`src/rtl/uart_rx.sv`:
```
// 8N1 UART receiver: two-flop input synchroniser, mid-bit sampling, a
// one-cycle valid strobe per good byte, a one-cycle frame_err strobe per
// bad stop bit, and a break hold that waits for the line to return high.
module uart_rx #(
  parameter int CLKS_PER_BIT = 5209,
  parameter int HALF_BIT     = CLKS_PER_BIT / 2
) (
  input  logic       clk,
  input  logic       rst_n,
  input  logic       rx,
  output logic [7:0] data,
  output logic       valid,
  output logic       frame_err,
  output logic       busy
);

  localparam int CW = $clog2(CLKS_PER_BIT);

  typedef enum logic [2:0] {
    IDLE,
    START,
    DATA,
    STOP,
    BREAK
  } state_t;

  state_t          state_reg, state_next;
  logic [CW-1:0]   cnt_reg, cnt_next;
  logic [2:0]      bit_idx_reg, bit_idx_next;
  logic [7:0]      shift_reg, shift_next;
  logic [7:0]      data_reg, data_next;
  logic            valid_reg, valid_next;
  logic            frame_err_reg, frame_err_next;
  logic            busy_reg;
  logic            rx_meta_reg;
  logic            rx_s;

  // Two-flop synchroniser; both flops reset to the idle (high) line level.
  always_ff @(posedge clk) begin
    if (!rst_n) begin
      rx_meta_reg <= 1'b1;
      rx_s        <= 1'b1;
    end else begin
      rx_meta_reg <= rx;
      rx_s        <= rx_meta_reg;
    end
  end

  // State, datapath and output registers.
  always_ff @(posedge clk) begin
    if (!rst_n) begin
      state_reg     <= IDLE;
      cnt_reg       <= '0;
      bit_idx_reg   <= '0;
      shift_reg     <= '0;
      data_reg      <= 8'h00;
      valid_reg     <= 1'b0;
      frame_err_reg <= 1'b0;
      busy_reg      <= 1'b0;
    end else begin
      state_reg     <= state_next;
      cnt_reg       <= cnt_next;
      bit_idx_reg   <= bit_idx_next;
      shift_reg     <= shift_next;
      data_reg      <= data_next;
      valid_reg     <= valid_next;
      frame_err_reg <= frame_err_next;
      busy_reg      <= (state_next != IDLE);
    end
  end

  // Next-state logic: the counter clears on every state change, so each
  // state times its own interval from zero.
  always_comb begin
    state_next     = state_reg;
    cnt_next       = cnt_reg;
    bit_idx_next   = bit_idx_reg;
    shift_next     = shift_reg;
    data_next      = data_reg;
    valid_next     = 1'b0;
    frame_err_next = 1'b0;

    case (state_reg)
      IDLE: begin
        if (!rx_s) begin
          state_next = START;
          cnt_next   = '0;
        end
      end

      START: begin
        if (cnt_reg == CW'(HALF_BIT - 1)) begin
          cnt_next = '0;
          if (!rx_s) begin
            state_next   = DATA;
            bit_idx_next = '0;
          end else begin
            // Start bit did not survive to mid-period: treat as a glitch.
            state_next = IDLE;
          end
        end else begin
          cnt_next = cnt_reg + CW'(1);
        end
      end

      DATA: begin
        if (cnt_reg == CW'(CLKS_PER_BIT - 1)) begin
          cnt_next     = '0;
          shift_next   = {rx_s, shift_reg[7:1]};
          bit_idx_next = bit_idx_reg + 3'd1;
          if (bit_idx_reg == 3'd7) begin
            state_next = STOP;
          end
        end else begin
          cnt_next = cnt_reg + CW'(1);
        end
      end

      STOP: begin
        if (cnt_reg == CW'(CLKS_PER_BIT - 1)) begin
          cnt_next = '0;
          if (rx_s) begin
            data_next  = shift_reg;
            valid_next = 1'b1;
            state_next = IDLE;
          end else begin
            frame_err_next = 1'b1;
            state_next     = BREAK;
          end
        end else begin
          cnt_next = cnt_reg + CW'(1);
        end
      end

      BREAK: begin
        // Hold off until the line goes idle so a stuck-low line is not
        // mistaken for a stream of start bits.
        if (rx_s) begin
          state_next = IDLE;
        end
      end

      default: begin
        state_next = IDLE;
        cnt_next   = '0;
      end
    endcase
  end

  assign data      = data_reg;
  assign valid     = valid_reg;
  assign frame_err = frame_err_reg;
  assign busy      = busy_reg;

endmodule

```
`config.mk`:
```
export PLATFORM = ihp-sg13g2
export DESIGN_NAME = uart_rx
export DESIGN_NICKNAME = d
export VERILOG_FILES = /design/src/rtl/uart_rx.sv
export SDC_FILE = /design/constraint.sdc
export NUM_CORES = 1
export LEC_CHECK = 0
export BUFFER_PORTS_ARGS = -buffer_cell sg13g2_buf_1
export CAP_MARGIN = 15
export CORE_MARGIN = 20
export CORE_UTILIZATION = 50
export CTS_CLUSTER_DIAMETER = 30
export DETAILED_ROUTE_END_ITERATION = 16
export GPL_TIMING_DRIVEN = 0
export HOLD_SLACK_MARGIN = 0.03
export PLACE_DENSITY = 0.72
export SETUP_SLACK_MARGIN = 0.05
export SYNTH_ARGS = -nofsm -noshare
export SYNTH_HDL_FRONTEND = slang
export SYNTH_SLANG_ARGS = --single-unit
```
`constraint.sdc`:
```
create_clock -name clk -period 1.6 [get_ports clk]
set_input_delay 0.32 -clock clk [delete_from_list [all_inputs] [get_ports clk]]
set_output_delay 0.32 -clock clk [all_outputs]
set_load 0.02 [all_outputs]
```
After elaboration in Yosys (flattened, before gate mapping)
Cells that the tools add are included.
{"block": "classes", "n_reduce_logical": 9, "bitwise": 1, "n_mux": 19, "n_eq_ne": 11, "add_sub_neg": 2}
{"cell": "$pmux W13 S4", "count": 1}
{"cell": "$mux W13", "count": 3}
{"cell": "$mux W3", "count": 10}
{"cell": "$pmux W3 S5", "count": 1}
{"cell": "$add A13 B1 Y13 const B", "count": 1}
{"cell": "$eq A13 B12 Y1 const B", "count": 1}
{"cell": "$eq A13 B13 Y1 const B", "count": 1}
{"cell": "$ne A2 B2 Y1 const B", "count": 4}
{"cell": "$eq A3 B2 Y1 const B", "count": 2}
{"cell": "$eq A3 B3 Y1 const B", "count": 2}
{"cell": "$pmux W3 S2", "count": 1}
{"cell": "$reduce_and A3 Y1", "count": 2}
{"cell": "$reduce_and A2 Y1", "count": 2}
{"cell": "$reduce_and A4 Y1", "count": 1}
{"cell": "$add A3 B1 Y3 const B", "count": 1}
{"cell": "$eq A3 B1 Y1 const B", "count": 1}
{"cell": "$logic_not A3 Y1", "count": 1}
{"cell": "$reduce_bool A3 Y1", "count": 1}
{"cell": "$mux W1", "count": 2}
{"cell": "$mux W2", "count": 1}
{"cell": "$reduce_bool A2 Y1", "count": 1}
{"cell": "$reduce_or A2 Y1", "count": 1}
{"cell": "$not A1 Y1", "count": 1}
{"block": "word_totals", "elab_cells": 52, "register_bits": 40, "in_bits": 3}

Logic depth before layout (Yosys ltp)
Gate-level depths: netlist (run 1).
{"block": "logic_depth", "word_depth": 5, "ltp_mapped": 7}

Least setup slack after synthesis (run 1)
No wires, ideal clock.
{"block": "synth_timing", "kind": "register -> register", "start": "register cnt_reg[10]", "end": "register bit_idx_reg[1]", "setup_time_ps": 125, "path_buffers": 1, "path_slack_ps": 425, "path_stages_with_launch": 7, "required_time_ps": 1475, "synth_period_minus_slack_ps": 1175, "t_arrival_ps": 1049, "path_cell_list": "dfrbpq_1 nor2b_2 nand4_1 nor4_2 buf_8 nand3_1 a21oi_1"}
{"block": "synth_between", "elab_chain_len": 3, "word_cells_on_any_way": 5, "cone_classes": "eq/ne (4); reduce/logical (1)"}
{"item": "start: declaration", "line": "28", "rtl": "logic [CW-1:0] cnt_reg, cnt_next;"}
{"item": "start signal: assignment", "line": "62", "rtl": "cnt_reg <= cnt_next;"}
{"item": "$eq A13 B13 Y1 / $eq A13 B12 Y1 (equally long branches)", "line": "107, 92"}
{"item": "$ne A2 B2 Y1 (no source line)"}
{"item": "$reduce_and A4 Y1 (no source line) *"}
{"item": "end signal: assignment", "line": "63", "rtl": "bit_idx_reg <= bit_idx_next;"}
{"item": "end: declaration", "line": "29", "rtl": "logic [2:0] bit_idx_reg, bit_idx_next;"}
Mark *: on every way between the ends. The rest lies on a longest branch, timed or not.
A chain may end at the register's enable or synchronous reset.

Final worst setup path (run 1)
{"block": "layout_timing", "start": "register state_reg[2]", "end": "register shift_reg[4]"}
{"block": "layout_between", "elab_chain_len": 2}
{"item": "start: declaration", "line": "27", "rtl": "state_t state_reg, state_next;"}
{"item": "start signal: assignment", "line": "61", "rtl": "state_reg <= state_next;"}
{"item": "$eq A3 B2 Y1", "line": "83", "rtl": "case (state_reg)"}
{"item": "$reduce_and A2 Y1 (no source line)"}
{"item": "end signal: assignment", "line": "64", "rtl": "shift_reg <= shift_next;"}
{"item": "end: declaration", "line": "30", "rtl": "logic [7:0] shift_reg, shift_next;"}
Every way passes these cells.

==> flow_summary.json, run 1 <==
{
  "antenna_cells": 0,
  "drv_fanout": 0,
  "clock_skew_ns": 0.00771,
  "first_pass_iters": 4,
  "setup_viol": 0,
  "syn_area_per_cell_sq_um": 17.1,
  "insertion_delay_ns": 0.23,
  "cts_max_level": 3,
  "status": "finished, final reports clean",
  "worstMarginPinSlew_ns": 0.380,
  "place_hpwl_um": 4240,
  "area_delta_synth_final_pct": 15.8,
  "start_util_pct": 51.9,
  "avgViaCountPerCell": 5.45,
  "period_minus_slack_ns": 1.46,
  "grt_remaining_overflow": 0,
  "synthFlopType": "dfrbpq_1",
  "grt_pass1_vias": 1610,
  "largest_reg_flops": 13,
  "cts_buffers": 9,
  "hold_ws_ns": 0.247,
  "max_slew_margin_pct": 84.8,
  "io_pins": 14,
  "fin_crit_sh_pct": 91.4,
  "drive_above_1_share_pct": 6.97,
  "grt_pass1_wl_um": 9270,
  "critical_path.cell_chain": "buf_2 -> buf_1 -> nand2b_2 -> nor4_2 -> buf_4 -> buf_8 -> buf_1 -> nand2_1 -> a21oi_1",
  "synthCells": 217,
  "path_common_cell": "buf_1",
  "port_buffers": 12,
  "synth_area_sq_um": 3710,
  "cts_buffer_depth": 2,
  "synth_mux_area_share_pct": 3.91,
  "tap_cells": 0,
  "track_usage_pct": 5.19,
  "drtIter0Drc": 68,
  "finalHoldViolations": 0,
  "crit_path_start_kind": "flop",
  "synth_comb_area_leader": "simple AND/OR/NAND/NOR gates",
  "nets": 292,
  "cts_tree": "built",
  "rows": 22,
  "dieArea_sq_um": 15900,
  "holdCritPathClass": "primary input to flop",
  "worstPathRequired_ns": 1.69,
  "rsz0062_at_grt": "false",
  "cp-end-kind": "flop",
  "cpPeakStageDelay_ns": 0.19,
  "fin_setup_tns_ns": 0,
  "antenna_found_initial": 0,
  "synth-warning-count": 1,
  "seq_area_frac_synth_pct": 52.8,
  "p_total_mw": 1.83,
  "wl_per_cell_um": 19.6,
  "irDropWorstVdd_uv": 2520,
  "worstPathArrival_ns": 1.55,
  "ys_types": 31,
  "p_leak_nw": 193,
  "worst_slack_ns": 0.137,
  "synth_compound_area_share_pct": 7.53,
  "clk_pin_slew_ns": 0.05,
  "root_buffer": "buf_4",
  "coreArea_sq_um": 7150,
  "clkSinkCount": 40,
  "drcViolationCount": 0,
  "routed-via-count": 1565,
  "dieWidth_um": 126,
  "cap_viol_max_count": 0,
  "synth-simple-area-share_pct": 27.6,
  "crit_slowest_cell": "nor4_2",
  "wirelength_um": 5610,
  "postRouteAntennaNets": 0,
  "critPathMaxFanout": 8,
  "p_per_area_nw_per_um2": 427,
  "critPathKind": "flop to flop",
  "report.final.slew_viol_count": 0,
  "gp_congestion": 0.470,
  "die_y_um": 126,
  "place_ws_ns": 0.0658,
  "ys_seq_elements": 40,
  "synth-xor-area-share_pct": 4.30,
  "hold_buffers": 0,
  "grt_max_degree": 9,
  "fmax_mhz": 683
}
==> stage by stage <==
step / std cells / cell area [sq um] / utilization [%]
2_1_floorplan: 256 / 3990 / -
3_3_place_gp: 268 / 4080 / 57.1
3_5_place_dp: 275 / 4130 / 57.8
4_1_cts: 284 / 4260 / 59.7
5_1_grt: 287 / 4300 / 60.1
6_report: 287 / 4300 / 60.1
==> cell usage in the layout, fill, tap and decap left out, types with 9 or more instances in the layout <==
master	count
inv_1	9
a21oi_1	15
nor2_1	24
nand2b_1	16
tiehi	40
buf_1	26
and2_1	13
nand2_1	15
dfrbpq_1	40
buf_4	10
==> logic make-up after synthesis <==
family	after synthesis
buffers and inverters	18
DFF	40
other	1
and+or+nand+nor	111
AOI/OAI and AO/OA	28
xor gates and xnor gates	11
muxes	8
==> cell usage after synthesis, types with 3 or more instances <==
cell	n	area share, %
nand2_1	15	2.9
nor2_1	24	4.7
xor2_1	5	2.0
buf_1	5	0.98
and2_1	13	3.2
and4_1	3	1.2
inv_1	9	1.3
nand3b_1	3	1.0
mux2_1	8	3.9
o21ai_1	6	1.5
a21o_1	3	1.0
nand2b_1	17	4.2
dfrbpq_1	40	53
nor3_1	3	0.73
or2_1	5	1.2
nor4_1	5	1.5
nand3_1	7	1.7
nand4_1	8	2.3
a21oi_1	15	3.7
xnor2_1	6	2.3
==> power by group <==
part | total, mW | internal (mW) | switching, mW
Sequential | 1.36 | 1.36 | 0.00501
Clock | 0.417 | 0.206 | 0.211
Combinational | 0.0567 | 0.0157 | 0.0410
==> timing repair <==
item | in CTS | in global routing
resized for setup | 1 | 2
pin swaps | 0 | 2
endpoints found under the setup margin | 4 | 8
setup buffers | 0 | 3
==> per-layer routing <==
layer	vias up	wire (um)	part of all wire (%)	track usage (%)
Metal1	875	-	-	-
Metal3	11	2490	44	8.15
Metal2	679	3050	54	13.3
Metal4	0	82	1.5	0
Metal5	-	0	0	0
==> layout make-up <==
class	count	area, sq um
buffer	8	78.0
clock buffer	9	131
fill	388	2850
inverter	10	56.2
multi-input combinational	158	1610
sequential	40	1960
tie	40	290
timing repair buffer	22	167
==> final timing paths <==
path	from	slack (ns)	depth (start not counted)	to
setup / recovery	state_reg[2]	0.14	9	shift_reg[4]
hold / removal	rx	0.25	2	rx_meta_reg
setup reg to reg	state_reg[2]	0.14	9	shift_reg[4]
hold reg to reg	rx_meta_reg	0.27	1	rx_s
==> critical path, delay by kind of cell, from the launching register on <==
family | cells | cell delay (ns)
compound gates | 1 | 0.09
buf+inv | 5 | 0.61
flops | 1 | 0.18
simple gates | 3 | 0.45
Note: power is estimated with default switching activity, not from simulation.
==> run 2, diff against run 1 <==
--- a/config.mk
+++ b/config.mk
@@ -13,7 +13,7 @@
 export DETAILED_ROUTE_END_ITERATION = 16
 export GPL_TIMING_DRIVEN = 0
 export HOLD_SLACK_MARGIN = 0.03
-export PLACE_DENSITY = 0.72
+export PLACE_DENSITY_LB_ADDON = 0.1
 export SETUP_SLACK_MARGIN = 0.05
 export SYNTH_ARGS = -nofsm -noshare
 export SYNTH_HDL_FRONTEND = slang
==> run 2 against run 1 <==
Setup slack better by 0.018 ns. Worst hold slack lost 0.0076 ns. Count of clock-buffer cells in the layout stayed put. Critical path type unchanged. Non-clock buffer count fell by 2. Via count grew 0.70%. Largest power group unchanged. Register-to-register slack improved by 0.02 ns. Clock skew shrank 0.0031 ns. Global-route usage rose by 0.13 points. Total power up 0.10%. Final cell count decreased by 0.70%. Cell area down 0.46%. Sequential share of layout area up 0.21 points.
==> flow_summary.json, run 2 (synthesized netlist as in run 1, its figures left out) <==
{
  "port_buffers": 12,
  "cts_max_level": 3,
  "fmax_mhz": 692,
  "cpPeakStageDelay_ns": 0.18,
  "cts_tree": "built",
  "nets": 290,
  "drt-metal2-wl_um": 2940,
  "period_minus_slack_ns": 1.44,
  "top_usage_layer": "Metal2",
  "path_common_cell": "buf_1",
  "report.final.slew_viol_count": 0,
  "first_pass_iters": 4,
  "clkSinkCount": 40,
  "routed-via-count": 1576,
  "irDropWorstVdd_uv": 3680,
  "metal3_length_um": 2550,
  "crit_path_start_kind": "flop",
  "holdCritPathClass": "primary input to flop",
  "antenna_cells": 0,
  "tap_cells": 0,
  "coreArea_sq_um": 7150,
  "grt.metal2_usage_pct": 13.6,
  "avgViaCountPerCell": 5.53,
  "p_leak_nw": 194,
  "grt_max_degree": 9,
  "cts_buffers": 9,
  "crit_slowest_cell": "nor4_2",
  "insertion_delay_ns": 0.23,
  "cp-end-kind": "flop",
  "antenna_found_initial": 0,
  "critical_path.cell_chain": "buf_1 -> buf_1 -> or2_1 -> nor4_2 -> buf_4 -> buf_8 -> buf_1 -> nand2_1 -> a21oi_1",
  "track_usage_pct": 5.31,
  "clk_pin_slew_ns": 0.04,
  "drtIter0Drc": 117,
  "p_per_area_nw_per_um2": 429,
  "r2r_cells": 9,
  "dp_cells": 275,
  "critPathMaxFanout": 8,
  "layoutNonFillerInstCount": 285,
  "wirelength_um": 5610,
  "cap_viol_max_count": 0,
  "dieArea_sq_um": 15900,
  "hold_end": "rx_meta_reg",
  "min_from": "rx",
  "largest_reg_flops": 13,
  "rows": 22,
  "hold_buffers": 0,
  "mostFrequentLayoutCells": "dfrbpq_1 (40), tiehi (40), buf_1 (24), nor2_1 (24), nand2b_1 (17)",
  "status": "finished, final reports clean",
  "max_slew_margin_pct": 86.5,
  "grt_util_metal4_pct": 0,
  "r2r_end": "shift_reg[3]",
  "metal4_wirelength_um": 126,
  "worstPathRequired_ns": 1.70,
  "drcViolationCount": 0,
  "finalHoldViolations": 0,
  "grt_pass1_vias": 1648,
  "grt_pass1_wl_um": 9350,
  "worstMarginPinSlew_ns": 0.339,
  "die_y_um": 126,
  "place_hpwl_um": 4180,
  "wl_per_cell_um": 19.7,
  "hold_depth": 2,
  "r2r-start": "state_reg[0]",
  "root_buffer": "buf_4",
  "grt_use_metal3_pct": 8.33,
  "io_pins": 14,
  "postRouteAntennaNets": 0,
  "area_delta_synth_final_pct": 15.3,
  "rsz0062_at_grt": "false",
  "critPathKind": "flop to flop",
  "drive_above_1_share_pct": 6.67,
  "fin_crit_sh_pct": 90.3,
  "start_util_pct": 51.9,
  "gp_congestion": 0.463,
  "cts_buffer_depth": 2,
  "drv_fanout": 0,
  "dieWidth_um": 126,
  "regToRegSetupSlack_ns": 0.16,
  "fin_setup_tns_ns": 0,
  "worstPathArrival_ns": 1.55,
  "clock_skew_ns": 0.00465,
  "grt_remaining_overflow": 0,
  "setup_viol": 0
}
## run 2: cell types whose count changed in the layout (fill, tap and decap cells not counted), sizes merged
cell	previous run	this run
buf	39	37
## run 2: how the worst max path moves through the flow
stage          slack (ns)  cells past startpoint          from             end
2_1_floorplan        0.43                      6   cnt_reg[10]  bit_idx_reg[1]
3_3_place_gp         0.17                      6   cnt_reg[10]  bit_idx_reg[1]
3_5_place_dp         0.05                      8   cnt_reg[10]    shift_reg[3]
4_1_cts              0.09                      8   cnt_reg[10]    shift_reg[3]
5_1_grt              0.05                      9  state_reg[0]    shift_reg[3]
6_report             0.16                      9  state_reg[0]    shift_reg[3]
## run 2: metal layers
metal | part of all wire, % | up-vias
Metal2 | 52 | 693
Metal4 | 2.2 | 0
Metal3 | 45 | 15
Metal5 | 0 | -
Metal1 | - | 868
## run 2: per-stage QoR
step | area [sq um] | util (%) | total power, mW | hold WS, ns | worst slack, ns
finish | 4280 | 59.9 | 1.84 | 0.239 | 0.155
global route | 4280 | 59.9 | 1.89 | 0.220 | 0.0549
CTS | 4260 | 59.7 | 1.85 | 0.233 | 0.0864
detailed placement | 4130 | 57.8 | 1.43 | 0.257 | 0.0485
global placement | 4080 | 57.1 | 1.43 | 0.257 | 0.170
floorplan | 3990 | - | 1.42 | 0.253 | 0.425
## run 2: final cells by class
class,instances,area (sq um)
fillers,391,2870
flip-flops and latches,40,1960
multi-input cells,158,1610
tie cells,40,290
repair buffers,20,152
clock buffers,9,131
plain buffers,8,78.0
inverters,10,56.2
## run 2: repair_timing
| item | CTS | global route |
|---|---|---|
| setup buffers | 0 | 1 |
| gates resized for setup | 1 | 1 |
| pin swaps | 0 | 1 |
| endpoints found under the setup margin | 5 | 8 |
## run 2: worst max-delay path, delay by kind of cell (launching register included)
kind / cells / cell delay [ns]
flops: 1 / 0.17
compound gates: 1 / 0.08
simple gates: 3 / 0.42
buf+inv: 5 / 0.64
## run 2: where the power goes
group / switching, mW / total [mW] / internal (mW)
Combinational: 0.0398 / 0.0555 / 0.0157
Sequential: 0.00501 / 1.36 / 1.36
Clock: 0.214 / 0.420 / 0.206
==> run 3, diff against run 2 <==
--- a/config.mk
+++ b/config.mk
@@ -7,8 +7,10 @@
 export LEC_CHECK = 0
 export BUFFER_PORTS_ARGS = -buffer_cell sg13g2_buf_1
 export CAP_MARGIN = 15
+export CELL_PAD_IN_SITES_DETAIL_PLACEMENT = 0
+export CELL_PAD_IN_SITES_GLOBAL_PLACEMENT = 2
 export CORE_MARGIN = 20
-export CORE_UTILIZATION = 50
+export CORE_UTILIZATION = 41
 export CTS_CLUSTER_DIAMETER = 30
 export DETAILED_ROUTE_END_ITERATION = 16
 export GPL_TIMING_DRIVEN = 0
==> run 3 against run 2 <==
Setup slack better by 0.047 ns. Clock skew is 0.0043 ns higher. Combinational power is 3.8% higher. Final cell count stayed put.
==> flow_summary.json, run 3 (synthesized netlist as in run 1, its figures left out) <==
{
  "cpPeakStageDelay_ns": 0.23,
  "finalHoldViolations": 0,
  "routed-via-count": 1605,
  "grt_pass1_wl_um": 10100,
  "status": "finished, final reports clean",
  "cts_tree": "built",
  "dieWidth_um": 135,
  "mostFrequentLayoutCells": "dfrbpq_1 (40), tiehi (40), nor2_1 (24), buf_1 (23), nand2b_1 (16)",
  "crit_slowest_cell": "dfrbpq_1",
  "setup_viol": 0,
  "gp_congestion": 0.480,
  "grt_use_metal3_pct": 9.00,
  "rsz0062_at_grt": "false",
  "irDropWorstVdd_uv": 3530,
  "holdCritPathClass": "primary input to flop",
  "cp-end-kind": "flop",
  "critPathMaxFanout": 8,
  "drtIter0Drc": 76,
  "drive_above_1_share_pct": 7.72,
  "wl_per_cell_um": 21.4,
  "path_delay_family": "simple AND/OR/NAND/NOR gates",
  "coreArea_sq_um": 8580,
  "cts_buffers": 9,
  "worstPathRequired_ns": 1.70,
  "min_from": "rx",
  "final_util_pct": 50.0,
  "dp_cells": 275,
  "cts_buffer_depth": 2,
  "postRouteAntennaNets": 0,
  "first_pass_iters": 4,
  "avgViaCountPerCell": 5.63,
  "regToRegSetupSlack_ns": 0.20,
  "grt.metal2_usage_pct": 11.8,
  "hold_end": "rx_meta_reg",
  "p_leak_nw": 282,
  "r2r_end": "shift_reg[0]",
  "hold_depth": 2,
  "fin_crit_sh_pct": 87.4,
  "path_buf_inv": 4,
  "tap_cells": 0,
  "r2r_cells": 8,
  "area_delta_synth_final_pct": 15.6,
  "grt_max_degree": 9,
  "io_pins": 14,
  "rows": 24,
  "fmax_mhz": 715,
  "root_buffer": "buf_4",
  "report.final.slew_viol_count": 0,
  "hold_ws_ns": 0.243,
  "clock_skew_ns": 0.00899,
  "drcViolationCount": 0,
  "p_per_area_nw_per_um2": 430,
  "critPathKind": "flop to flop",
  "grt_pass1_vias": 1709,
  "die_y_um": 135,
  "start_util_pct": 43.3,
  "antenna_cells": 0,
  "grt_util_metal4_pct": 0,
  "antenna_found_initial": 0,
  "cp.depth": 8,
  "p_total_mw": 1.84,
  "crit_path_start_kind": "flop",
  "r2r-start": "cnt_reg[2]",
  "dieArea_sq_um": 18300,
  "critical_path.cell_chain": "inv_2 -> nand4_1 -> nor4_2 -> buf_4 -> buf_8 -> buf_2 -> nand2_1 -> a21oi_1",
  "clk_pin_slew_ns": 0.04,
  "drv_fanout": 0,
  "wirelength_um": 6110,
  "worstPathArrival_ns": 1.50,
  "top_usage_layer": "Metal2",
  "layoutNonFillerInstCount": 285,
  "max_slew_margin_pct": 87.0,
  "nets": 290,
  "clkSinkCount": 40,
  "fin_setup_tns_ns": 0,
  "worstMarginPinSlew_ns": 0.325,
  "track_usage_pct": 5.13,
  "port_buffers": 12,
  "period_minus_slack_ns": 1.40,
  "insertion_delay_ns": 0.23,
  "cts_max_level": 3,
  "grt_remaining_overflow": 0,
  "cap_viol_max_count": 0,
  "place_hpwl_um": 4630,
  "largest_reg_flops": 13
}
## run 3: repair_timing
| item | in CTS | in global routing |
|---|---|---|
| resized for setup | 1 | 4 |
| hold buffers | 0 | 0 |
| setup buffers | 1 | 0 |
| pin swaps | 1 | 1 |
| hold endpoints to repair | 0 | 0 |
| setup endpoints to repair | 8 | 9 |
## run 3: per-layer routing
metal / up-vias / wire length (um)
Metal2: 723 / 2980
Metal5: - / 0
Metal3: 15 / 3030
Metal4: 0 / 97
Metal1: 867 / -
## run 3: power breakdown
group	switching (mW)	internal, mW
clock	0.220	0.206
combinational	0.0419	0.0157
sequential	0.00548	1.35
total	0.267	1.58
## run 3: worst max-delay path by stage
stage                             from        endpoint  slack (ns)
final                       cnt_reg[2]    shift_reg[0]        0.20
after global placement      cnt_reg[2]  bit_idx_reg[1]        0.11
after global routing       cnt_reg[10]    shift_reg[0]        0.06
after detailed placement  state_reg[2]    shift_reg[0]       -0.02
after CTS                  cnt_reg[10]    shift_reg[0]        0.09
after floorplan            cnt_reg[10]  bit_idx_reg[1]        0.43
## run 3: cell type report
cell class / instances / area [sq um]
clock buffers: 9 / 131
repair buffers: 20 / 154
flip-flops and latches: 40 / 1960
plain buffers: 8 / 78.0
inverters: 10 / 56.2
fillers: 504 / 4290
tie cells: 40 / 290
multi-input cells: 158 / 1620
## run 3: stage by stage
stage,instance area [sq um],setup slack (ns)
2_1_floorplan,3990,0.425
3_3_place_gp,4080,0.111
3_5_place_dp,4130,-0.0199
4_1_cts,4270,0.0928
5_1_grt,4290,0.0641
6_report,4290,0.202
## run 3: worst reg2reg max path: cells and delay by family (launching register included)
kind / cells / stage delay (ns)
compound gates: 1 / 0.09
flops: 1 / 0.23
simple gates: 3 / 0.50
buf+inv: 4 / 0.45
